The PDK used here is IHP SG13G2 with a modified .lib file: the timing, capacitance and power values were changed, while the .lef, .gds and wire RC files are unchanged. All results below are for the modified .lib, and differ from what the original PDK gives.

$ cat config.mk
export PLATFORM = ihp-sg13g2
export DESIGN_NAME = zstd_rr_channel_arbiter
export DESIGN_NICKNAME = d
export VERILOG_FILES = /design/src/rtl/zstd_rr_channel_arbiter.sv
export SDC_FILE = /design/constraint.sdc
export NUM_CORES = 1
export LEC_CHECK = 0
export ABC_CLOCK_PERIOD_IN_PS = 1200
export BUFFER_PORTS_ARGS = -buffer_cell sg13g2_buf_1
export CAP_MARGIN = 20
export CORE_UTILIZATION = 50
export CTS_BUF_LIST = sg13g2_buf_8
export DETAILED_ROUTE_END_ITERATION = 8
export GPL_TIMING_DRIVEN = 0
export LIB_FILES = /design/modified/sg13g2_stdcell_typ_1p20V_25C.lib
export PLACE_DENSITY = 0.84
export SLEW_MARGIN = 0
export SYNTH_ARGS = -nofsm -noshare
export SYNTH_HDL_FRONTEND = slang
export SYNTH_SLANG_ARGS = --single-unit
export TNS_END_PERCENT = 10
$ cat constraint.sdc
create_clock -name clk -period 1.2 [get_ports clk]
set_input_delay 0.18 -clock clk [delete_from_list [all_inputs] [get_ports clk]]
set_output_delay 0.18 -clock clk [all_outputs]
set_load 0.03 [all_outputs]
$ cat src/rtl/zstd_rr_channel_arbiter.sv
// Round-robin arbiter that funnels N requesters into one registered valid/ready stage tagged with the source index.
// Define ZSTD_ARB_PACKET_LOCK_EN to hold the grant on one requester until its packet's last word has transferred.
module zstd_rr_channel_arbiter #(
    parameter int NumInputs = 4,
    parameter int Width     = 32,
    localparam int IdxWidth = $clog2(NumInputs)
) (
    input  logic                       clk,
    input  logic                       rst,
    input  logic [NumInputs*Width-1:0] in_data_i,
    input  logic [NumInputs-1:0]       in_last_i,
    input  logic [NumInputs-1:0]       in_valid_i,
    output logic [NumInputs-1:0]       in_ready_o,
    output logic [Width-1:0]           out_data_o,
    output logic                       out_last_o,
    output logic [IdxWidth-1:0]        out_src_o,
    output logic                       out_valid_o,
    input  logic                       out_ready_i
);

    localparam logic [IdxWidth-1:0] LastIdx = IdxWidth'(NumInputs - 1);
    localparam logic [IdxWidth:0]   NumWide = (IdxWidth + 1)'(NumInputs);

    logic                 full_q;
    logic [Width-1:0]     outData_q;
    logic                 outLast_q;
    logic [IdxWidth-1:0]  outSrc_q;
    logic [IdxWidth-1:0]  ptr_q;
    logic [IdxWidth-1:0]  ptr_d;

    logic [IdxWidth-1:0]  rrIdx;
    logic                 rrHit;
    logic [IdxWidth-1:0]  grantIdx;
    logic                 grantHit;
    logic [Width-1:0]     grantData;
    logic                 grantLast;
    logic [NumInputs-1:0] inReady;
    logic                 canAccept;
    logic                 transfer;

`ifdef ZSTD_ARB_PACKET_LOCK_EN
    typedef enum logic {
        IDLE,
        LOCKED
    } lockState_e;

    lockState_e          lockState_q;
    logic [IdxWidth-1:0] owner_q;
`endif

    // Offsets are walked high to low so the nearest valid requester at or after ptr is the last one written.
    always_comb begin
        logic [IdxWidth:0] pos;
        rrIdx = '0;
        rrHit = 1'b0;
        pos   = '0;
        for (int k = NumInputs - 1; k >= 0; k--) begin
            pos = {1'b0, ptr_q} + (IdxWidth + 1)'(k);
            if (pos >= NumWide) begin
                pos = pos - NumWide;
            end
            if (in_valid_i[pos[IdxWidth-1:0]]) begin
                rrIdx = pos[IdxWidth-1:0];
                rrHit = 1'b1;
            end
        end
    end

`ifdef ZSTD_ARB_PACKET_LOCK_EN
    // While a packet is open the owner keeps the grant even if it momentarily drops valid.
    assign grantIdx = (lockState_q == LOCKED) ? owner_q : rrIdx;
    assign grantHit = (lockState_q == LOCKED) || rrHit;
`else
    assign grantIdx = rrIdx;
    assign grantHit = rrHit;
`endif

    assign canAccept = !full_q || out_ready_i;
    assign ptr_d     = (grantIdx == LastIdx) ? '0 : grantIdx + IdxWidth'(1);

    always_comb begin
        grantData = '0;
        grantLast = 1'b0;
        inReady   = '0;
        for (int i = 0; i < NumInputs; i++) begin
            if (grantIdx == IdxWidth'(i)) begin
                grantData  = in_data_i[i*Width +: Width];
                grantLast  = in_last_i[i];
                inReady[i] = grantHit && canAccept && !rst;
            end
        end
    end

    assign transfer = |(inReady & in_valid_i);

    always_ff @(posedge clk) begin
        if (rst) begin
            full_q    <= 1'b0;
            outData_q <= '0;
            outLast_q <= 1'b0;
            outSrc_q  <= '0;
            ptr_q     <= '0;
`ifdef ZSTD_ARB_PACKET_LOCK_EN
            lockState_q <= IDLE;
            owner_q     <= '0;
`endif
        end else begin
            if (transfer) begin
                full_q    <= 1'b1;
                outData_q <= grantData;
                outLast_q <= grantLast;
                outSrc_q  <= grantIdx;
            end else if (full_q && out_ready_i) begin
                full_q <= 1'b0;
            end
`ifdef ZSTD_ARB_PACKET_LOCK_EN
            // Rotation is frozen for the whole packet and resumes after the owner once its last word goes.
            if (transfer) begin
                case (lockState_q)
                    IDLE: begin
                        if (grantLast) begin
                            ptr_q <= ptr_d;
                        end else begin
                            lockState_q <= LOCKED;
                            owner_q     <= grantIdx;
                        end
                    end
                    LOCKED: begin
                        if (grantLast) begin
                            ptr_q       <= ptr_d;
                            lockState_q <= IDLE;
                        end
                    end
                    default: lockState_q <= IDLE;
                endcase
            end
`else
            if (transfer) begin
                ptr_q <= ptr_d;
            end
`endif
        end
    end

    assign in_ready_o  = inReady;
    assign out_data_o  = outData_q;
    assign out_last_o  = outLast_q;
    assign out_src_o   = outSrc_q;
    assign out_valid_o = full_q;

endmodule

$ cat ihp-sg13g2_excerpts/config.mk
# From ihp-sg13g2/config.mk (excerpt)
# The design's config.mk overrides what is set with ?=.
export DONT_USE_CELLS += \
sg13g2_lgcp_1 \
sg13g2_sighold \
sg13g2_slgcp_1 \
sg13g2_dfrbp_2
export IO_PLACER_V ?= Metal2
export IO_PLACER_H ?= Metal3
export MIN_ROUTING_LAYER    ?= Metal2
export MAX_ROUTING_LAYER    ?= Metal5
$ cat ihp-sg13g2_excerpts/tech.lef
# From ihp-sg13g2/lef/sg13g2_tech.lef (excerpt)
LAYER Metal2
  TYPE ROUTING ;
  DIRECTION VERTICAL ;
  PITCH 0.48 ;
  WIDTH 0.20 ;
END Metal2
LAYER Metal3
  TYPE ROUTING ;
  DIRECTION HORIZONTAL ;
  PITCH 0.42 ;
  WIDTH 0.20 ;
END Metal3
LAYER Metal4
  TYPE ROUTING ;
  DIRECTION VERTICAL ;
  PITCH 0.48 ;
  WIDTH 0.20 ;
END Metal4
LAYER Metal5
  TYPE ROUTING ;
  DIRECTION HORIZONTAL ;
  PITCH 0.42 ;
  WIDTH 0.20 ;
END Metal5
# From ihp-sg13g2/lef/sg13g2_stdcell.lef (excerpt)
SITE CoreSite
  CLASS CORE ;
  SIZE 0.48 BY 3.78 ;
END CoreSite
$ cat ihp-sg13g2_excerpts/setRC.tcl
# From ihp-sg13g2/setRC.tcl (excerpt)
# Resistance in kohm and capacitance in pF, per um of wire. Final timing uses extracted values instead.
set_layer_rc -layer Metal2 -resistance 2.53519E-03 -capacitance 1.69121E-04
set_layer_rc -layer Metal3 -resistance 1.54329E-03 -capacitance 1.82832E-04
set_layer_rc -layer Metal4 -resistance 6.31424E-04 -capacitance 1.66454E-04
set_layer_rc -layer Metal5 -resistance 6.84051E-04 -capacitance 8.57431E-05
set_wire_rc -signal -resistance 2.07259E-03 -capacitance 1.73072E-04
set_wire_rc -clock -resistance 2.48603E-03 -capacitance 1.44812E-04
$ cat ihp-sg13g2_excerpts/modified/cells.lib
/* Modified .lib (not the original IHP SG13G2 values) */
/* An excerpt, not the whole library; the values are the modified ones that the flow read. Cells:
   for some kinds of gate, the type with the most total area after synthesis of the first run. Some
   cells of the worst setup path after layout of the first run are included. Some of that path's
   arcs have their delay table, with only the index points near the path's slews and loads. Of an
   arc's conditions, only those that set its delay on the path are kept. The other tables are
   samples, cut to their first index points. Everything else is left out. */
/* /design/modified/sg13g2_stdcell_typ_1p20V_25C.lib (modified) */
library (sg13g2_stdcell_typ_1p20V_25C) {
  delay_model : table_lookup;
  capacitive_load_unit (1,pf);
  leakage_power_unit : "1pW";
  time_unit : "1ns";
  voltage_unit : "1V";
  nom_voltage : 1.2;
  power_lut_template (POWER_7x7ds1) {
    variable_1 : input_transition_time;
    variable_2 : total_output_net_capacitance;
  }
  lu_table_template (TIMING_DELAY_7x7ds1) {
    variable_1 : input_net_transition;
    variable_2 : total_output_net_capacitance;
  }
  power_lut_template (passive_POWER_7x1ds1) {
    variable_1 : input_transition_time;
  }
  cell (sg13g2_a221oi_1) {
    area : 14.5152;
    cell_leakage_power : 239.941;
    pin (Y) {
      direction : "output";
      function : "!((A1*A2)+(B1*B2)+C1)";
      timing () {
        related_pin : "B2";
        timing_sense : negative_unate;
        timing_type : combinational;
        when : "(A1 * !A2 * B1 * !C1)";
        cell_rise (TIMING_DELAY_7x7ds1) {
          index_1 ("0.0186, 0.0966, 0.174");
          index_2 ("0.001, 0.0234");
          values ( \
            "0.0847954, 0.242451", \
            "0.107651, 0.266696", \
            "0.124416, 0.287829" \
          );
        }
      }
      internal_power () {
        related_pin : "C1";
        rise_power (POWER_7x7ds1) {
          index_1 ("0.0186, 0.0966");
          index_2 ("0.001, 0.0234");
          values ( \
            "0.00371819, 0.00402994", \
            "0.00357524, 0.0037915" \
          );
        }
      }
    }
    pin (A1) {
      direction : "input";
      capacitance : 0.00290722;
      rise_capacitance : 0.00288242;
      fall_capacitance : 0.00293201;
    }
    pin (A2) {
      direction : "input";
      capacitance : 0.00294242;
      rise_capacitance : 0.00298974;
      fall_capacitance : 0.00289511;
    }
    pin (B1) {
      direction : "input";
      capacitance : 0.00286604;
      rise_capacitance : 0.00285789;
      fall_capacitance : 0.00287419;
    }
    pin (B2) {
      direction : "input";
      capacitance : 0.00296018;
      rise_capacitance : 0.00302354;
      fall_capacitance : 0.00289682;
    }
    pin (C1) {
      direction : "input";
      capacitance : 0.00279878;
      rise_capacitance : 0.0028747;
      fall_capacitance : 0.00272286;
    }
  }
  cell (sg13g2_and2_2) {
    area : 10.8864;
    pin (X) {
      direction : "output";
      function : "(A*B)";
      timing () {
        related_pin : "B";
        timing_sense : positive_unate;
        timing_type : combinational;
        cell_rise (TIMING_DELAY_7x7ds1) {
          index_1 ("0.0186, 0.0966");
          index_2 ("0.001, 0.0468");
          values ( \
            "0.099339, 0.188851", \
            "0.137984, 0.228307" \
          );
        }
      }
    }
    pin (A) {
      direction : "input";
      capacitance : 0.00208168;
      rise_capacitance : 0.00208496;
      fall_capacitance : 0.0020784;
    }
    pin (B) {
      direction : "input";
      capacitance : 0.00209364;
      rise_capacitance : 0.00214136;
      fall_capacitance : 0.00204592;
    }
  }
  cell (sg13g2_and3_1) {
    area : 12.7008;
    cell_leakage_power : 359.322;
    pin (X) {
      direction : "output";
      function : "(A*B*C)";
    }
    pin (A) {
      direction : "input";
      capacitance : 0.00207929;
      rise_capacitance : 0.00207345;
      fall_capacitance : 0.00208512;
    }
    pin (B) {
      direction : "input";
      capacitance : 0.00206182;
      rise_capacitance : 0.00209635;
      fall_capacitance : 0.00202728;
    }
    pin (C) {
      direction : "input";
      capacitance : 0.00206843;
      rise_capacitance : 0.00211282;
      fall_capacitance : 0.00202405;
    }
  }
  cell (sg13g2_buf_16) {
    area : 45.36;
    pin (X) {
      direction : "output";
      function : "A";
      timing () {
        related_pin : "A";
        timing_sense : positive_unate;
        timing_type : combinational;
        cell_rise (TIMING_DELAY_7x7ds1) {
          index_1 ("0.0186, 0.0966");
          index_2 ("0.001, 0.3744, 0.624");
          values ( \
            "0.0638053, 0.148134, 0.198363", \
            "0.106715, 0.192405, 0.242528" \
          );
        }
      }
    }
    pin (A) {
      direction : "input";
      capacitance : 0.0131284;
      rise_capacitance : 0.0133486;
      fall_capacitance : 0.0129083;
    }
  }
  cell (sg13g2_buf_8) {
    area : 23.5872;
    cell_leakage_power : 935.132;
    pin (X) {
      direction : "output";
      function : "A";
      timing () {
        related_pin : "A";
        timing_sense : positive_unate;
        timing_type : combinational;
        cell_rise (TIMING_DELAY_7x7ds1) {
          index_1 ("0.0186, 0.0966, 0.174");
          index_2 ("0.001, 0.1872");
          values ( \
            "0.0636923, 0.146731", \
            "0.106793, 0.191172", \
            "0.134835, 0.221452" \
          );
        }
      }
    }
    pin (A) {
      direction : "input";
      capacitance : 0.00659565;
      rise_capacitance : 0.00670581;
      fall_capacitance : 0.00648549;
    }
  }
  cell (sg13g2_dfrbpq_1) {
    area : 48.9888;
    cell_leakage_power : 673.881;
    pin (Q) {
      direction : "output";
      function : "IQ";
    }
    pin (CLK) {
      direction : "input";
      capacitance : 0.00271429;
      rise_capacitance : 0.00290996;
      fall_capacitance : 0.002486;
      internal_power () {
        rise_power (passive_POWER_7x1ds1) {
          index_1 ("0.0186, 0.0966");
          values ( \
            "0.0079537, 0.00767556" \
          );
        }
      }
    }
    pin (D) {
      direction : "input";
      capacitance : 0.00139123;
      rise_capacitance : 0.00138134;
      fall_capacitance : 0.00140113;
    }
    pin (RESET_B) {
      direction : "input";
      capacitance : 0.00498493;
      rise_capacitance : 0.00499466;
      fall_capacitance : 0.00497681;
    }
    ff (IQ,IQN) {
      clear : "RESET_B'";
      clocked_on : "CLK";
      next_state : "D";
    }
  }
  cell (sg13g2_dfrbpq_2) {
    area : 50.8032;
    pin (Q) {
      direction : "output";
      function : "IQ";
      timing () {
        related_pin : "CLK";
        timing_sense : non_unate;
        timing_type : rising_edge;
        cell_rise (TIMING_DELAY_7x7ds1) {
          index_1 ("0.0186, 0.0966");
          index_2 ("0.001, 0.0468, 0.078");
          values ( \
            "0.164129, 0.23446, 0.277148", \
            "0.200927, 0.271249, 0.313905" \
          );
        }
      }
    }
    pin (CLK) {
      direction : "input";
      capacitance : 0.00272348;
      rise_capacitance : 0.00291949;
      fall_capacitance : 0.0024948;
    }
    pin (D) {
      direction : "input";
      capacitance : 0.00139481;
      rise_capacitance : 0.00138506;
      fall_capacitance : 0.00140458;
    }
    pin (RESET_B) {
      direction : "input";
      capacitance : 0.00502811;
      rise_capacitance : 0.00503826;
      fall_capacitance : 0.00501965;
    }
    ff (IQ,IQN) {
      clear : "RESET_B'";
      clocked_on : "CLK";
      next_state : "D";
    }
  }
  cell (sg13g2_inv_1) {
    area : 5.4432;
    cell_leakage_power : 116.556;
    pin (Y) {
      direction : "output";
      function : "!(A)";
      timing () {
        related_pin : "A";
        timing_sense : negative_unate;
        timing_type : combinational;
        cell_rise (TIMING_DELAY_7x7ds1) {
          index_1 ("0.0186, 0.0966, 0.174");
          index_2 ("0.001, 0.0234, 0.039");
          values ( \
            "0.0154235, 0.0636727, 0.0961028", \
            "0.0298751, 0.0955342, 0.129256", \
            "0.0370945, 0.120773, 0.158428" \
          );
        }
      }
    }
    pin (A) {
      direction : "input";
      capacitance : 0.00203589;
      rise_capacitance : 0.00207263;
      fall_capacitance : 0.00199915;
    }
  }
  cell (sg13g2_mux2_1) {
    area : 18.144;
    cell_leakage_power : 615.847;
    pin (X) {
      direction : "output";
      function : "(!S*A0)+(S*A1)";
      timing () {
        related_pin : "A0";
        timing_sense : positive_unate;
        timing_type : combinational;
        cell_rise (TIMING_DELAY_7x7ds1) {
          index_1 ("0.0186, 0.0966");
          index_2 ("0.001, 0.0234, 0.039");
          values ( \
            "0.049768, 0.0942547, 0.122218", \
            "0.0721395, 0.116836, 0.14486" \
          );
        }
      }
    }
    pin (A0) {
      direction : "input";
      capacitance : 0.0025303;
      rise_capacitance : 0.00256894;
      fall_capacitance : 0.00249165;
    }
    pin (A1) {
      direction : "input";
      capacitance : 0.002625;
      rise_capacitance : 0.00266348;
      fall_capacitance : 0.00258651;
    }
    pin (S) {
      direction : "input";
      capacitance : 0.00459578;
      rise_capacitance : 0.0046379;
      fall_capacitance : 0.00455367;
    }
  }
  cell (sg13g2_nand3b_1) {
    area : 12.7008;
    cell_leakage_power : 196.405;
    pin (Y) {
      direction : "output";
      function : "!(!A_N*B*C)";
      timing () {
        related_pin : "A_N";
        timing_sense : positive_unate;
        timing_type : combinational;
        cell_rise (TIMING_DELAY_7x7ds1) {
          index_1 ("0.0186, 0.0966, 0.174");
          index_2 ("0.001, 0.0234, 0.039");
          values ( \
            "0.0428282, 0.09321, 0.127009", \
            "0.0689107, 0.119786, 0.153699", \
            "0.0854747, 0.136695, 0.170653" \
          );
        }
      }
    }
    pin (A_N) {
      direction : "input";
      capacitance : 0.00184472;
      rise_capacitance : 0.00186959;
      fall_capacitance : 0.00181985;
    }
    pin (B) {
      direction : "input";
      capacitance : 0.00246766;
      rise_capacitance : 0.0025554;
      fall_capacitance : 0.00237993;
    }
    pin (C) {
      direction : "input";
      capacitance : 0.00248157;
      rise_capacitance : 0.00258225;
      fall_capacitance : 0.00238088;
    }
  }
  cell (sg13g2_nor2b_1) {
    area : 9.072;
    cell_leakage_power : 345.184;
    pin (Y) {
      direction : "output";
      function : "!(A+!B_N)";
    }
    pin (A) {
      direction : "input";
      capacitance : 0.00271884;
      rise_capacitance : 0.00278756;
      fall_capacitance : 0.00265011;
    }
    pin (B_N) {
      direction : "input";
      capacitance : 0.00210731;
      rise_capacitance : 0.0021354;
      fall_capacitance : 0.00207924;
    }
  }
  cell (sg13g2_nor2b_2) {
    area : 12.7008;
    pin (Y) {
      direction : "output";
      function : "!(A+!B_N)";
      timing () {
        related_pin : "A";
        timing_sense : negative_unate;
        timing_type : combinational;
        cell_fall (TIMING_DELAY_7x7ds1) {
          index_1 ("0.0186, 0.0966");
          index_2 ("0.001, 0.0468");
          values ( \
            "0.0172449, 0.0655422", \
            "0.0337941, 0.105274" \
          );
        }
      }
    }
    pin (A) {
      direction : "input";
      capacitance : 0.00527463;
      rise_capacitance : 0.00542002;
      fall_capacitance : 0.00512926;
    }
    pin (B_N) {
      direction : "input";
      capacitance : 0.00249284;
      rise_capacitance : 0.00253427;
      fall_capacitance : 0.00245141;
    }
  }
  cell (sg13g2_o21ai_1) {
    area : 9.072;
    cell_leakage_power : 220.354;
    pin (Y) {
      direction : "output";
      function : "!((A1+A2)*B1)";
      timing () {
        related_pin : "A1";
        timing_sense : negative_unate;
        timing_type : combinational;
        cell_rise (TIMING_DELAY_7x7ds1) {
          index_1 ("0.0186, 0.0966, 0.174");
          index_2 ("0.001, 0.0234");
          values ( \
            "0.0608258, 0.203501", \
            "0.086767, 0.232989", \
            "0.103634, 0.258226" \
          );
        }
      }
      internal_power () {
        related_pin : "B1";
        rise_power (POWER_7x7ds1) {
          index_1 ("0.0186, 0.0966, 0.174");
          index_2 ("0.001, 0.0234");
          values ( \
            "0.0019678, 0.00256453", \
            "0.00178959, 0.00229028", \
            "0.00196188, 0.0021222" \
          );
        }
      }
    }
    pin (A1) {
      direction : "input";
      capacitance : 0.00310183;
      rise_capacitance : 0.00318705;
      fall_capacitance : 0.00301661;
    }
    pin (A2) {
      direction : "input";
      capacitance : 0.00307335;
      rise_capacitance : 0.00324534;
      fall_capacitance : 0.00290137;
    }
    pin (B1) {
      direction : "input";
      capacitance : 0.00295286;
      rise_capacitance : 0.00303565;
      fall_capacitance : 0.00287007;
    }
  }
  cell (sg13g2_or3_1) {
    area : 12.7008;
    cell_leakage_power : 227.996;
    pin (X) {
      direction : "output";
      function : "(A+B+C)";
      timing () {
        related_pin : "A";
        timing_sense : positive_unate;
        timing_type : combinational;
        cell_fall (TIMING_DELAY_7x7ds1) {
          index_1 ("0.0186, 0.0966");
          index_2 ("0.001, 0.0234, 0.039");
          values ( \
            "0.136954, 0.214146, 0.253155", \
            "0.164772, 0.242124, 0.281501" \
          );
        }
      }
    }
    pin (A) {
      direction : "input";
      capacitance : 0.00236075;
      rise_capacitance : 0.00237038;
      fall_capacitance : 0.00235113;
    }
    pin (B) {
      direction : "input";
      capacitance : 0.00230014;
      rise_capacitance : 0.00233359;
      fall_capacitance : 0.0022667;
    }
    pin (C) {
      direction : "input";
      capacitance : 0.0021868;
      rise_capacitance : 0.00227444;
      fall_capacitance : 0.00209917;
    }
  }
  cell (sg13g2_tiehi) {
    area : 7.2576;
    cell_leakage_power : 150.391;
    pin (L_HI) {
      direction : "output";
      function : "1";
    }
  }
  cell (sg13g2_xnor2_1) {
    area : 14.5152;
    cell_leakage_power : 286.307;
    pin (Y) {
      direction : "output";
      function : "!(A^B)";
      timing () {
        related_pin : "A";
        timing_sense : non_unate;
        timing_type : combinational;
        cell_rise (TIMING_DELAY_7x7ds1) {
          index_1 ("0.0186, 0.0966, 0.174");
          index_2 ("0.001, 0.0234");
          values ( \
            "0.0484125, 0.165909", \
            "0.0729246, 0.194539", \
            "0.088152, 0.219267" \
          );
        }
      }
    }
    pin (A) {
      direction : "input";
      capacitance : 0.0053407;
      rise_capacitance : 0.00537223;
      fall_capacitance : 0.00530917;
    }
    pin (B) {
      direction : "input";
      capacitance : 0.00483389;
      rise_capacitance : 0.00485413;
      fall_capacitance : 0.00481366;
    }
  }
}
Results with the modified .lib:
Yosys cells after proc, flatten, opt, wreduce, memory -nomap -nowiden --
Index checks and enable logic that the tools add are counted.
Storage, ports and cells: input port bits 139, output and inout port bits 40, register bits 38, word-level logic and storage cells 69
Operators by class: eq/ne operators 3, reduce and logical (&&, ||, !) cells 9, bitwise operators 1, $add $sub $neg 8, order comparisons 8, mux-type cells 35
Operator list (count):
- $mux 32 | 4
- $mux 1 | 18
- $mux 2 | 9
- $lt 2x3->1 const B | 4
- $ge 3x3->1 const B | 3
- $bmux 1 s2 | 4
- $sub 2x1->2 const B | 4
- $add 2x2->3 const B | 2
- $and 4x4->4 | 1
- $eq 2x2->1 const B | 2
- $reduce_or 4->1 | 1
- $add 2x1->3 const B | 1
- $ge 2x3->1 const B | 1
- $logic_and 1x1->1 | 3
- $add 2x1->2 const B | 1
- $eq 2x1->1 const B | 1
- $logic_not 1->1 | 2
- $logic_not 2->1 | 1
- $reduce_bool 2->1 | 1
- $logic_or 1x1->1 | 1

Longest topological paths before layout --
Gate-level depths: netlist of the first run.
depth after elaboration 15, depth in mapped cells 9, mapped depth without buffers 5

Worst setup path before layout of the first run --
Ideal clock, no wire load.
path type register to output, start point reg full_q (netlist: out_valid_o), end point out in_ready_o[1], data arrival time 1.087 ns, required time 1.020 ns, path slack -0.067 ns, path buffers 3, stages on the path, launching flop included 8, cells stage by stage dfrbpq_1 nor2b_1 or3_1 buf_8 a221oi_1 buf_8 buf_8 nor2b_1
On the way: longest elaborated chain between the ends 5
Ends and longest elaborated chain:
- start: declaration | RTL line 24 | logic full_q;
- start signal: assignment | RTL line 98 | full_q <= 1'b0;
- start signal: assignment | RTL line 109 | full_q <= 1'b1;
- start signal: assignment | RTL line 114 | full_q <= 1'b0;
- $logic_not 1->1 | RTL line 78 | assign canAccept = !full_q || out_ready_i;
- $logic_or 1x1->1 | RTL line 78
- $logic_and 1x1->1 (2 in series) | RTL line 89 | inReady[i] = grantHit && canAccept && !rst;
- $mux 1 | RTL line 86 | if (grantIdx == IdxWidth'(i)) begin
- end: declaration | RTL line 13 | output logic [NumInputs-1:0] in_ready_o,
No other way between the ends.

Final worst setup path of the first run --
start point reg ptr_q[0], end point out in_ready_o[3]
On the way: longest elaborated chain between the ends 12, elaborated cells on any way between the ends 35, those cells by class add/sub: 7; order compare: 4; eq/ne: 1; mux: 21; reduce/logical: 2
Ends and longest elaborated chain:
- start: declaration | RTL line 28 | logic [IdxWidth-1:0] ptr_q;
- start signal: assignment | RTL line 139 | ptr_q <= ptr_d;
- $add 2x2->3 | RTL line 58 | pos = {1'b0, ptr_q} + (IdxWidth + 1)'(k);
- $ge 3x3->1 or $sub 2x1->2 (tied branches) | RTL line 59, 60
- $mux 2 | RTL line 59 | if (pos >= NumWide) begin
- $bmux 1 s2 | RTL line 62 | if (in_valid_i[pos[IdxWidth-1:0]]) begin
- $mux 1 (not written as such) | RTL line 62
- $mux 1 (4 in series) | RTL line 62
- $logic_and 1x1->1 (2 in series) | RTL line 89
- $mux 1 * | RTL line 86
Every way passes the cells marked *; elsewhere a longest branch is shown, timed or not. The select of a mux whose other input is x is not followed.

The excerpt's cells in the synthesized netlist of the first run --
Cells by type:
- dfrbpq_1 | count 38, total area 1861.6 um2
- o21ai_1 | count 68, total area 616.9 um2
- a221oi_1 | count 36, total area 522.5 um2
- and3_1 | count 33, total area 419.1 um2
- nand3b_1 | count 33, total area 419.1 um2
- buf_8 | count 9, total area 212.3 um2
- inv_1 | count 39, total area 212.3 um2
- nor2b_1 | count 6, total area 54.4 um2
- or3_1 | count 2, total area 25.4 um2
- mux2_1 | count 1, total area 18.1 um2
- xnor2_1 | count 1, total area 14.5 um2
- tiehi | count 1, total area 7.3 um2
- other types (15) | count 170, total area 1507.7 um2
- total | count 437, total area 5891.3 um2

Worst setup path after layout of the first run, arc by arc --
Extracted parasitics: loads include the wires, and delays are computed at the effective capacitance, not at the whole load.
Launch: path type register to output, launch clock arrival 0.1870 ns
Arcs:
- dfrbpq_2 | timing arc CLK->Q, edges rise->rise, input wire delay 0.0000 ns, input transition 0.0327 ns, fanout 6, load 0.0308 pF, arc delay 0.2159 ns, output arrival 0.4030 ns
- nor2b_2 | timing arc A->Y, edges rise->fall, input wire delay 0.0007 ns, input transition 0.0720 ns, fanout 2, load 0.0122 pF, arc delay 0.0441 ns, output arrival 0.4478 ns
- or3_1 | timing arc A->X, edges fall->fall, input wire delay 0.0002 ns, input transition 0.0309 ns, fanout 3, load 0.0117 pF, arc delay 0.1782 ns, output arrival 0.6262 ns
- a221oi_1 | timing arc B2->Y, edges fall->rise, input wire delay 0.0001 ns, input transition 0.0611 ns, fanout 1, load 0.0102 pF, arc delay 0.1626 ns, output arrival 0.7890 ns
- buf_8 | timing arc A->X, edges rise->rise, input wire delay 0.0001 ns, input transition 0.1502 ns, fanout 2, load 0.0223 pF, arc delay 0.1360 ns, output arrival 0.9251 ns
- buf_16 | timing arc A->X, edges rise->rise, input wire delay 0.0003 ns, input transition 0.0346 ns, fanout 4, load 0.0189 pF, arc delay 0.0766 ns, output arrival 1.0020 ns
- and2_2 | timing arc B->X, edges rise->rise, input wire delay 0.0003 ns, input transition 0.0221 ns, fanout 1, load 0.0089 pF, arc delay 0.1166 ns, output arrival 1.1189 ns
- buf_8 | timing arc A->X, edges rise->rise, input wire delay 0.0001 ns, input transition 0.0462 ns, fanout 1, load 0.0341 pF, arc delay 0.0936 ns, output arrival 1.2126 ns
End of the path: data arrival time 1.2132 ns, required time 1.0200 ns, path slack -0.1932 ns

Results with the modified .lib:
==> flow_summary_export.csv, run 1 <==
group,metric,value,unit
clock_tree,htreeDepth,3,
global_route,grtUsageTotal,12.5,%
timing,period_share,116,%
routing,vias,4363,
timing,hold_viol,0,
die,rows,28,
status,failed_checks,"setup timing",
die,start_util,51.5,%
routing,postRouteAntennaNets,0,
timing,maxSlewViolCount,0,
global_route,grt_max_degree,9,
die,dieArea,0.0206,mm2
power,ir_drop,0.00618,V
critical_path,r2r_setup_slack,-0.16,ns
synth,yosys_warnings,1,
die,die_h,144,um
timing,fmax,718,MHz
die,die_width,144,um
critical_path,start_kind,"flop",
timing,slew_headroom,91.7,%
cells_and_area,drive_above_1_share,13.4,%
synth,synth.ff_latch_count,38,
clock_tree,clockBufferDepth,2,
synth,syn_inst,437,
routing,drc,0,
power,combPwrFrac,39.2,%
global_route,grt_pass1_wl,28.5,mm
routing,drtIter0Drc,464,
timing,setup_violations,37,
power,internal_power,2.57,mW
synth,synth_mux_area_share,0.308,%
timing,finClkSkew,0.00557,ns
min_path,min_from,"rst",
critical_path,reg2reg_to,"out_data_o[24]$_SDFFE_PP0P_",
clock_tree,cts_buffers,9,
routing,drt-total-wl,19.6,mm
synth,synth_xor_area_share,0.246,%
clock_tree,path_clk_slew,0.03,ns
die,taps,0,
die,io-pin-count,179,
synth,synth_compound_area_share,25.7,%
routing,viasPerCell,6.03,
critical_path,r2r_start,"ptr_q[1]$_SDFFE_PP0P_",
critical_path,required,1.02,ns
synth,synth-simple-area-share,27.8,%
min_path,worstHoldPathType,"input pin to flop",
placed_design,io_buffers,175,
clock_tree,cts_sinks,38,
placed_design,hpwl,15.7,mm
synth,synth_cell_types,27,
placed_design,routabilityCongestion,0.562,
power,clkPwrFrac,22.3,%
synth,synth_comb_area_leader,"simple AND/OR/NAND/NOR gates",
power,seqPwrFrac,38.5,%
critical_path,setup.worst_path.end_class,"output port",
synth,yosysSeqAreaShare,31.6,%
power,p_leak,476,nW
timing,drv_fanout,0,
die,coreArea,0.0114,mm2
clock_tree,insertion_delay,0.19,ns
power,powerDensity,441,mW/mm2
global_route,grt_pass1_vias,4209,
critical_path,cp_max_fo,6,
synth,synth_area,0.00589,mm2
timing,setup_ws,-0.193,ns
critical_path,r2r_cells,12,
cells_and_area,nets,857,
timing,finalSetupTns,-4.08,ns
power,p_switching,1.27,mW
timing,tightest_slew,0.209,ns
run,maxCapViolCount,0,
cells_and_area,area_growth,47.4,%
clock_tree,hold_buffers,0,
cells_and_area,post-route-util,76.0,%
critical_path,crit_type,"flop to output port",
global_route,grt_overflow,0,
cells_and_area,n_antenna_cell,0,
clock_tree,cts_tree,"built",
min_path,hold_end,"out_valid_o$_SDFFE_PP0P_",
status,outcome,"finished with violations",
power,swShare,33.1,%
timing,fin_crit,1.39,ns
critical_path,crit_arrival,1.21,ns
clock_tree,cts_root_buf,"buf_8",
routing,firstDrtPassIters,6,
timing,rsz0062_at_grt,"yes",
routing,wire_per_inst,27.1,um
synth,syn_area_per_cell,13.5,um2
min_path,min_path_cells,2,
global_route,antenna_found_initial,0,
-- layout make-up --
type / count / area, um2
timing repair buffer: 235 / 2170
clock inverter: 7 / 38.1
fill: 536 / 2750
clock buffer: 9 / 212
multi-input combinational: 306 / 3200
buffer: 51 / 711
tie: 38 / 276
sequential: 38 / 1870
inverter: 39 / 212
-- power groups by stage --
| stage | Combinational (mW) | Sequential, mW | Clock, mW |
|---|---|---|---|
| CTS | 1.42 | 1.48 | 0.856 |
| floorplan | 0.644 | 1.65 | 0 |
| finish | 1.50 | 1.48 | 0.854 |
| global placement | 1.16 | 1.47 | 0 |
| detailed placement | 1.26 | 1.48 | 0 |
| global route | 1.62 | 1.49 | 0.909 |
-- repair_timing --
action,CTS,global route
pin swaps,7,16
resized for setup,90,24
endpoints found under the setup margin,37,38
setup buffers,7,11
-- cell usage after synthesis --
library cell  count  area [um2]
nor3_1            1        9.07
o21ai_1          68         617
a221oi_1         36         523
a21o_1            1        12.7
mux2_1            1        18.1
buf_2            22         200
or3_1             2        25.4
buf_1            15         109
nor2_1            3        21.8
buf_4             7         102
dfrbpq_1         38        1860
nor4_2            1        21.8
nor2b_1           6        54.4
buf_8             9         212
inv_1            39         212
nand3b_1         33         419
a21oi_1          36         327
nor2_2            1        10.9
nand2b_1          4        36.3
xnor2_1           1        14.5
and2_1            5        45.4
and3_1           33         419
tiehi             1        7.26
nand2_1          37         269
a21oi_2           1        14.5
a22oi_1           2        21.7
nand3_1          34         308
-- worst max-delay path by stage --
stage	to	startpoint	cells after the start	slack, ns
floorplan	in_ready_o[3]	in_valid_i[0]	8	0.01
global placement	in_ready_o[3]	in_valid_i[1]	9	-0.22
detailed placement	in_ready_o[3]	in_valid_i[1]	11	-0.62
CTS	in_ready_o[3]	out_valid_o$_SDFFE_PP0P_	9	-0.27
global route	in_ready_o[3]	ptr_q[0]$_SDFFE_PP0P_	7	-0.25
finish	in_ready_o[3]	ptr_q[0]$_SDFFE_PP0P_	7	-0.19
-- metal layers --
layer	up-vias	GRT usage, %	wire length (um)
Metal1	2119	-	-
Metal4	4	0.545	1440
Metal3	244	18.1	8250
Metal2	1996	33.2	9900
Metal5	-	0	18
-- cell usage in the layout (no fill, tap or decap), drive strengths merged, types with 4 or more instances in the layout --
master,n
a21oi,37
a221oi,36
and2,5
and3,33
buf,295
dfrbpq,38
inv,46
nand2,37
nand2b,4
nand3,34
nand3b,33
nor2,4
nor2b,6
o21ai,68
tiehi,38
-- kinds of logic (layout without fill, tap and decap cells) --
| group | after synthesis | in the layout |
|---|---|---|
| simple gates | 160 | 160 |
| mux | 1 | 1 |
| buf+inv | 92 | 341 |
| xor+xnor | 1 | 1 |
| other cells | 1 | 38 |
| flops | 38 | 38 |
| compound gates | 144 | 144 |
-- registers in the layout, indices dropped and copies added, names as in the netlist --
register     count
out_data_o      32
ptr_q            2
out_src_o        2
out_last_o       1
out_valid_o      1
-- worst max-delay path: stages (launching register included) --
cell      delay [ns]
dfrbpq_2        0.22
nor2b_2         0.04
or3_1           0.18
a221oi_1        0.16
buf_8           0.14
buf_16          0.08
and2_2          0.12
buf_8           0.09
-- per-stage QoR --
stage | hold slack (ns) | worst slack, ns | area, um2 | instances | total power [mW]
finish | 0.181 | -0.193 | 8690 | 723 | 3.83
global route | 0.187 | -0.249 | 8690 | 723 | 4.02
CTS | 0.173 | -0.274 | 8500 | 714 | 3.75
detailed placement | 0.271 | -0.622 | 7760 | 693 | 2.75
global placement | 0.268 | -0.219 | 7440 | 649 | 2.64
floorplan | 0.289 | 0.0101 | 6170 | 474 | 2.29
Note: power is estimated with default switching activity, not from simulation.
==> inputs of run 2 (changes only) <==
ABC_CLOCK_PERIOD_IN_PS = 1700   (was 1200)
CORE_UTILIZATION = 54   (was 50)
PLACE_DENSITY = 0.9   (was 0.84)
clock period = 1.7 ns   (was 1.2 ns; I/O delays follow)
Results with the modified .lib:
==> flow_summary_export.csv, run 2 (synthesis gave the netlist of run 1 again) <==
group,metric,value,unit
status,outcome,"completed",
die,start_util,55.4,%
critical_path,start_kind,"flop",
critical_path,cp_max_fo,8,
clock_tree,cts_root_buf,"buf_8",
timing,finalSetupTns,0,ns
critical_path,r2r_cells,10,
critical_path,r2r_setup_slack,0.17,ns
timing,period_share,94.9,%
critical_path,r2r_start,"out_valid_o$_SDFFE_PP0P_",
critical_path,required,1.44,ns
clock_tree,htreeDepth,3,
cells_and_area,layout_common_cells,"buf_1 (226), o21ai_1 (68), inv_1 (41)",
clock_tree,path_clk_slew,0.03,ns
global_route,metal3_usage,19.2,%
clock_tree,cts_buffers,9,
global_route,grt_pass1_wl,28.6,mm
placed_design,io_buffers,175,
timing,hold_viol,0,
power,powerDensity,314,mW/mm2
routing,wl_metal3,8.15,mm
timing,fin_crit,1.61,ns
die,rows,27,
cells_and_area,stdcell_count,707,
die,die_h,139,um
die,die_width,139,um
run,maxCapViolCount,0,
placed_design,routabilityCongestion,0.581,
routing,wire_per_inst,26.8,um
routing,vias,4272,
timing,maxSlewViolCount,0,
global_route,antenna_found_initial,0,
placed_design,place_ws,-0.254,ns
power,p_leak,419,nW
die,taps,0,
cells_and_area,final_common_cell,"buf_1",
clock_tree,cts_sinks,38,
timing,setup_ws,0.0869,ns
global_route,grt_pass1_vias,4223,
critical_path,crit_type,"flop to output port",
critical_path,reg2reg_to,"out_data_o[20]$_SDFFE_PP0P_",
die,io-pin-count,179,
clock_tree,insertion_delay,0.18,ns
cells_and_area,n_antenna_cell,0,
timing,rsz0062_at_grt,"yes",
placed_design,hpwl,15.7,mm
timing,whs,0.257,ns
global_route,grt.busiest_layer,"Metal2",
power,ir_drop,0.00870,V
routing,viasPerCell,6.04,
min_path,worstHoldPathType,"input pin to flop",
routing,wl_metal4,1.36,mm
global_route,grt_util_metal4,1.27,%
min_path,min_path_cells,2,
clock_tree,cts_tree,"built",
die,dieArea,0.0194,mm2
timing,fmax,620,MHz
clock_tree,clockBufferDepth,2,
timing,setup_violations,0,
die,coreArea,0.0106,mm2
routing,wl_metal2,9.42,mm
cells_and_area,largest_reg_flops,32,
critical_path,critPathCapture,"in_ready_o[3]",
routing,drc,0,
global_route,grt_overflow,0,
global_route,grtUsageTotal,13.0,%
timing,slew_headroom,90.7,%
routing,postRouteAntennaNets,0,
placed_design,placedCellCount,693,
timing,finClkSkew,0.00285,ns
cells_and_area,post-route-util,76.0,%
clock_tree,hold_buffers,0,
global_route,grt.metal2_usage,33.4,%
cells_and_area,nets,846,
routing,drt-total-wl,19.0,mm
critical_path,setup.worst_path.end_class,"output port",
cells_and_area,drive_above_1_share,8.77,%
timing,drv_fanout,0,
routing,firstDrtPassIters,5,
cells_and_area,area_growth,37.2,%
routing,drtIter0Drc,420,
global_route,grt_max_degree,9,
critical_path,crit_arrival,1.36,ns
critical_path,crit_start,"out_valid_o$_SDFFE_PP0P_",
timing,tightest_slew,0.234,ns
==> run 2: cell types whose count changed in the layout (fill, tap and decap cells not counted), moves of 2 or more <==
cell / before / now
buf_8: 44 / 20
nor2b_2: 3 / 1
buf_16: 3 / 1
dfrbpq_1: 36 / 38
buf_1: 208 / 226
nor2b_1: 3 / 5
buf_2: 32 / 30
dfrbpq_2: 2 / 0
inv_1: 46 / 41
==> run 2: area by class of cell <==
class,instances,area [um2]
Clock inverter,2,10.9
Clock buffer,9,212
Inverter,39,212
Fill cell,518,2550
Tie cell,38,276
Timing Repair Buffer,223,1720
Buffer,52,599
Sequential cell,38,1860
Multi-Input combinational cell,306,3190
==> run 2: per-stage QoR <==
stage | total power, mW | instance area (um2)
2_1_floorplan | 1.62 | 6160
3_3_place_gp | 1.86 | 7430
3_5_place_dp | 1.94 | 7750
4_1_cts | 2.53 | 8030
5_1_grt | 2.67 | 8080
6_report | 2.54 | 8080
==> run 2: worst min-delay path by stage <==
stage,start,endpoint
after CTS,out_ready_i,out_valid_o$_SDFFE_PP0P_
final,rst,out_valid_o$_SDFFE_PP0P_
after global placement,out_valid_o$_SDFFE_PP0P_,out_valid_o$_SDFFE_PP0P_
after global routing,rst,out_valid_o$_SDFFE_PP0P_
after detailed placement,out_valid_o$_SDFFE_PP0P_,out_valid_o$_SDFFE_PP0P_
after floorplan,out_valid_o$_SDFFE_PP0P_,out_valid_o$_SDFFE_PP0P_
==> run 2: power breakdown <==
group / total (mW) / internal [mW] / switching (mW)
clock network: 0.571 / 0.340 / 0.231
logic: 0.929 / 0.349 / 0.580
registers: 1.04 / 1.00 / 0.0370
total: 2.54 / 1.69 / 0.848
==> run 2: worst max-delay path, stage by stage (launching register included) <==
cell,delay [ns]
dfrbpq_1,0.18
nor2b_1,0.08
or3_1,0.15
buf_8,0.09
buf_8,0.09
a221oi_1,0.14
buf_8,0.16
buf_16,0.08
and2_1,0.11
buf_8,0.10
==> run 2: timing repair <==
action / in CTS / in global routing
setup buffers: 1 / 3
endpoints found under the hold margin: 0 / 0
pin swaps: 0 / 2
gates resized for setup: 12 / 10
setup endpoints to repair: 3 / 27
==> run 2: layer usage <==
layer | vias up | part of all wire (%)
Metal4 | 5 | 7.2
Metal5 | - | 0.20
Metal2 | 1971 | 50
Metal1 | 2097 | -
Metal3 | 199 | 43
==> inputs of run 3 (changes only) <==
ABC_CLOCK_PERIOD_IN_PS = 1450   (was 1700)
CORE_UTILIZATION = 45   (was 54)
PLACE_DENSITY = 0.8   (was 0.9)
clock period = 1.45 ns   (was 1.7 ns; I/O delays follow)
Results with the modified .lib:
==> flow_summary_export.csv, run 3 (synthesis gave the netlist of run 1 again) <==
group,metric,value,unit
die,die_h,149,um
die,rows,29,
timing,finalSetupTns,0,ns
clock_tree,cts_buffers,9,
die,taps,0,
clock_tree,cts_sinks,38,
critical_path,cp_max_fo,5,
critical_path,reg2reg_to,"out_data_o[27]$_SDFFE_PP0P_",
power,ir_drop,0.00516,V
placed_design,hpwl,15.8,mm
clock_tree,path_clk_slew,0.03,ns
timing,drv_fanout,0,
timing,setup_violations,0,
critical_path,cpMostUsedCell,"buf_1",
placed_design,place_area,0.00775,mm2
die,die_width,149,um
global_route,antenna_found_initial,0,
timing,tightest_slew,0.206,ns
critical_path,crit_arrival,1.21,ns
critical_path,cp_slowest_cell,"or3_1",
routing,wire_per_inst,26.8,um
critical_path,r2r_setup_slack,0.07,ns
die,coreArea,0.0125,mm2
timing,finClkSkew,0.00430,ns
critical_path,cp_top_family,"simple AND/OR/NAND/NOR gates",
placed_design,routabilityCongestion,0.579,
routing,wl_metal4,810,um
power,p_switching,999,uW
routing,drc,0,
routing,maxUsedRoutingLayer,"Metal4",
cells_and_area,final_common_cell,"buf_1",
timing,fin_crit,1.42,ns
critical_path,start_kind,"flop",
critical_path,critPathCapture,"in_ready_o[2]",
cells_and_area,fin_area,0.00816,mm2
power,swShare,33.3,%
cells_and_area,drive_above_1_share,11.4,%
power,combPwrFrac,36.3,%
timing,hold_viol,0,
routing,drtIter0Drc,266,
clock_tree,clockBufferDepth,2,
clock_tree,cts_root_buf,"buf_8",
critical_path,r2r_start,"ptr_q[0]$_SDFFE_PP0P_",
timing,period_share,98.1,%
cells_and_area,layout_common_cells,"buf_1 (216), o21ai_1 (68), inv_1 (41)",
critical_path,r2r_cells,9,
min_path,min_from,"rst",
power,powerDensity,367,mW/mm2
run,maxCapViolCount,0,
routing,viasPerCell,5.88,
critical_path,cp.depth,7,
clock_tree,htreeDepth,3,
die,io-pin-count,179,
critical_path,critPathBufInv,3,
power,seqPwrFrac,40.9,%
die,start_util,47.2,%
cells_and_area,n_antenna_cell,0,
min_path,worstHoldPathType,"input pin to flop",
clock_tree,hold_buffers,0,
timing,whs,0.222,ns
critical_path,crit_start,"out_valid_o$_SDFFE_PP0P_",
cells_and_area,fillerInstances,710,
critical_path,crit_type,"flop to output port",
critical_path,crit_chain,"nor2b_2 -> or3_1 -> buf_1 -> buf_1 -> nor2_1 -> and2_1 -> buf_2",
routing,wl_metal3,8.04,mm
timing,slew_headroom,91.8,%
cells_and_area,largest_reg_flops,32,
placed_design,io_buffers,175,
global_route,grt_overflow,0,
critical_path,slowest_delay,0.21,ns
global_route,grt_pass1_wl,28.5,mm
cells_and_area,area_growth,38.5,%
routing,vias,4178,
timing,rsz0062_at_grt,"yes",
power,clkPwrFrac,22.8,%
timing,maxSlewViolCount,0,
critical_path,required,1.23,ns
routing,wl_metal2,10.2,mm
routing,firstDrtPassIters,4,
status,outcome,"completed",
clock_tree,insertion_delay,0.19,ns
global_route,grt_max_degree,9,
timing,fmax,703,MHz
routing,postRouteAntennaNets,0,
clock_tree,cts_tree,"built",
power,internal_power,2.00,mW
critical_path,setup.worst_path.end_class,"output port",
die,dieArea,0.0223,mm2
routing,drt-total-wl,19.1,mm
global_route,grtUsageTotal,11.4,%
global_route,grt_pass1_vias,4226,
power,p_leak,679,nW
cells_and_area,nets,850,
## run 3: routing by layer
layer   vias up  track usage (%)
Metal1     2097                -
Metal2     1926             29.3
Metal3      155             17.4
Metal4        0            0.351
Metal5        -                0
## run 3: power groups by stage
stage	clock [mW]	sequential (mW)	combinational, mW
floorplan	0	1.36	0.532
global placement	0	1.22	0.967
detailed placement	0	1.23	1.05
CTS	0.692	1.22	1.10
global route	0.743	1.24	1.20
finish	0.682	1.23	1.09
## run 3: metrics by stage
stage / std cells / util, % / worst slack [ns] / total power [mW]
finish: 711 / 65.4 / 0.0272 / 3.00
detailed placement: 693 / 62.1 / -0.439 / 2.27
CTS: 712 / 65.6 / -0.0529 / 3.00
floorplan: 474 / - / 0.136 / 1.89
global placement: 649 / 59.6 / -0.0246 / 2.19
global route: 711 / 65.4 / -0.0386 / 3.17
## run 3: worst min path at each step
stage	endpoint	slack, ns	cells after the start
finish	out_src_o[1]$_SDFFE_PP0P_	0.22	2
global route	out_valid_o$_SDFFE_PP0P_	0.22	2
CTS	out_src_o[1]$_SDFFE_PP0P_	0.21	2
detailed placement	out_data_o[7]$_SDFFE_PP0P_	0.27	2
global placement	out_valid_o$_SDFFE_PP0P_	0.27	2
floorplan	out_valid_o$_SDFFE_PP0P_	0.33	2
## run 3: worst reg2reg max path: stages, from the launching register on
cell	delay, ns
dfrbpq_2	0.20
and2_1	0.09
a22oi_1	0.08
buf_4	0.12
buf_2	0.15
buf_1	0.17
buf_4	0.18
nand3_1	0.07
a221oi_1	0.12
nand3b_1	0.08
## run 3: layout make-up
class	count	area [um2]	share of cell area, %
Buffer	50	593	7.27
Clock buffer	9	212	2.60
Clock inverter	2	10.9	0.133
Inverter	39	212	2.60
Multi-Input combinational cell	306	3200	39.2
Sequential cell	38	1870	22.9
Tie cell	38	276	3.38
Timing Repair Buffer	229	1790	21.9
## run 3: repair_timing
action,in CTS,in global routing
hold endpoints to repair,0,0
cloned,0,0
pin swaps,4,5
setup buffers,9,3
gates resized for setup,37,18
endpoints found under the setup margin,37,37
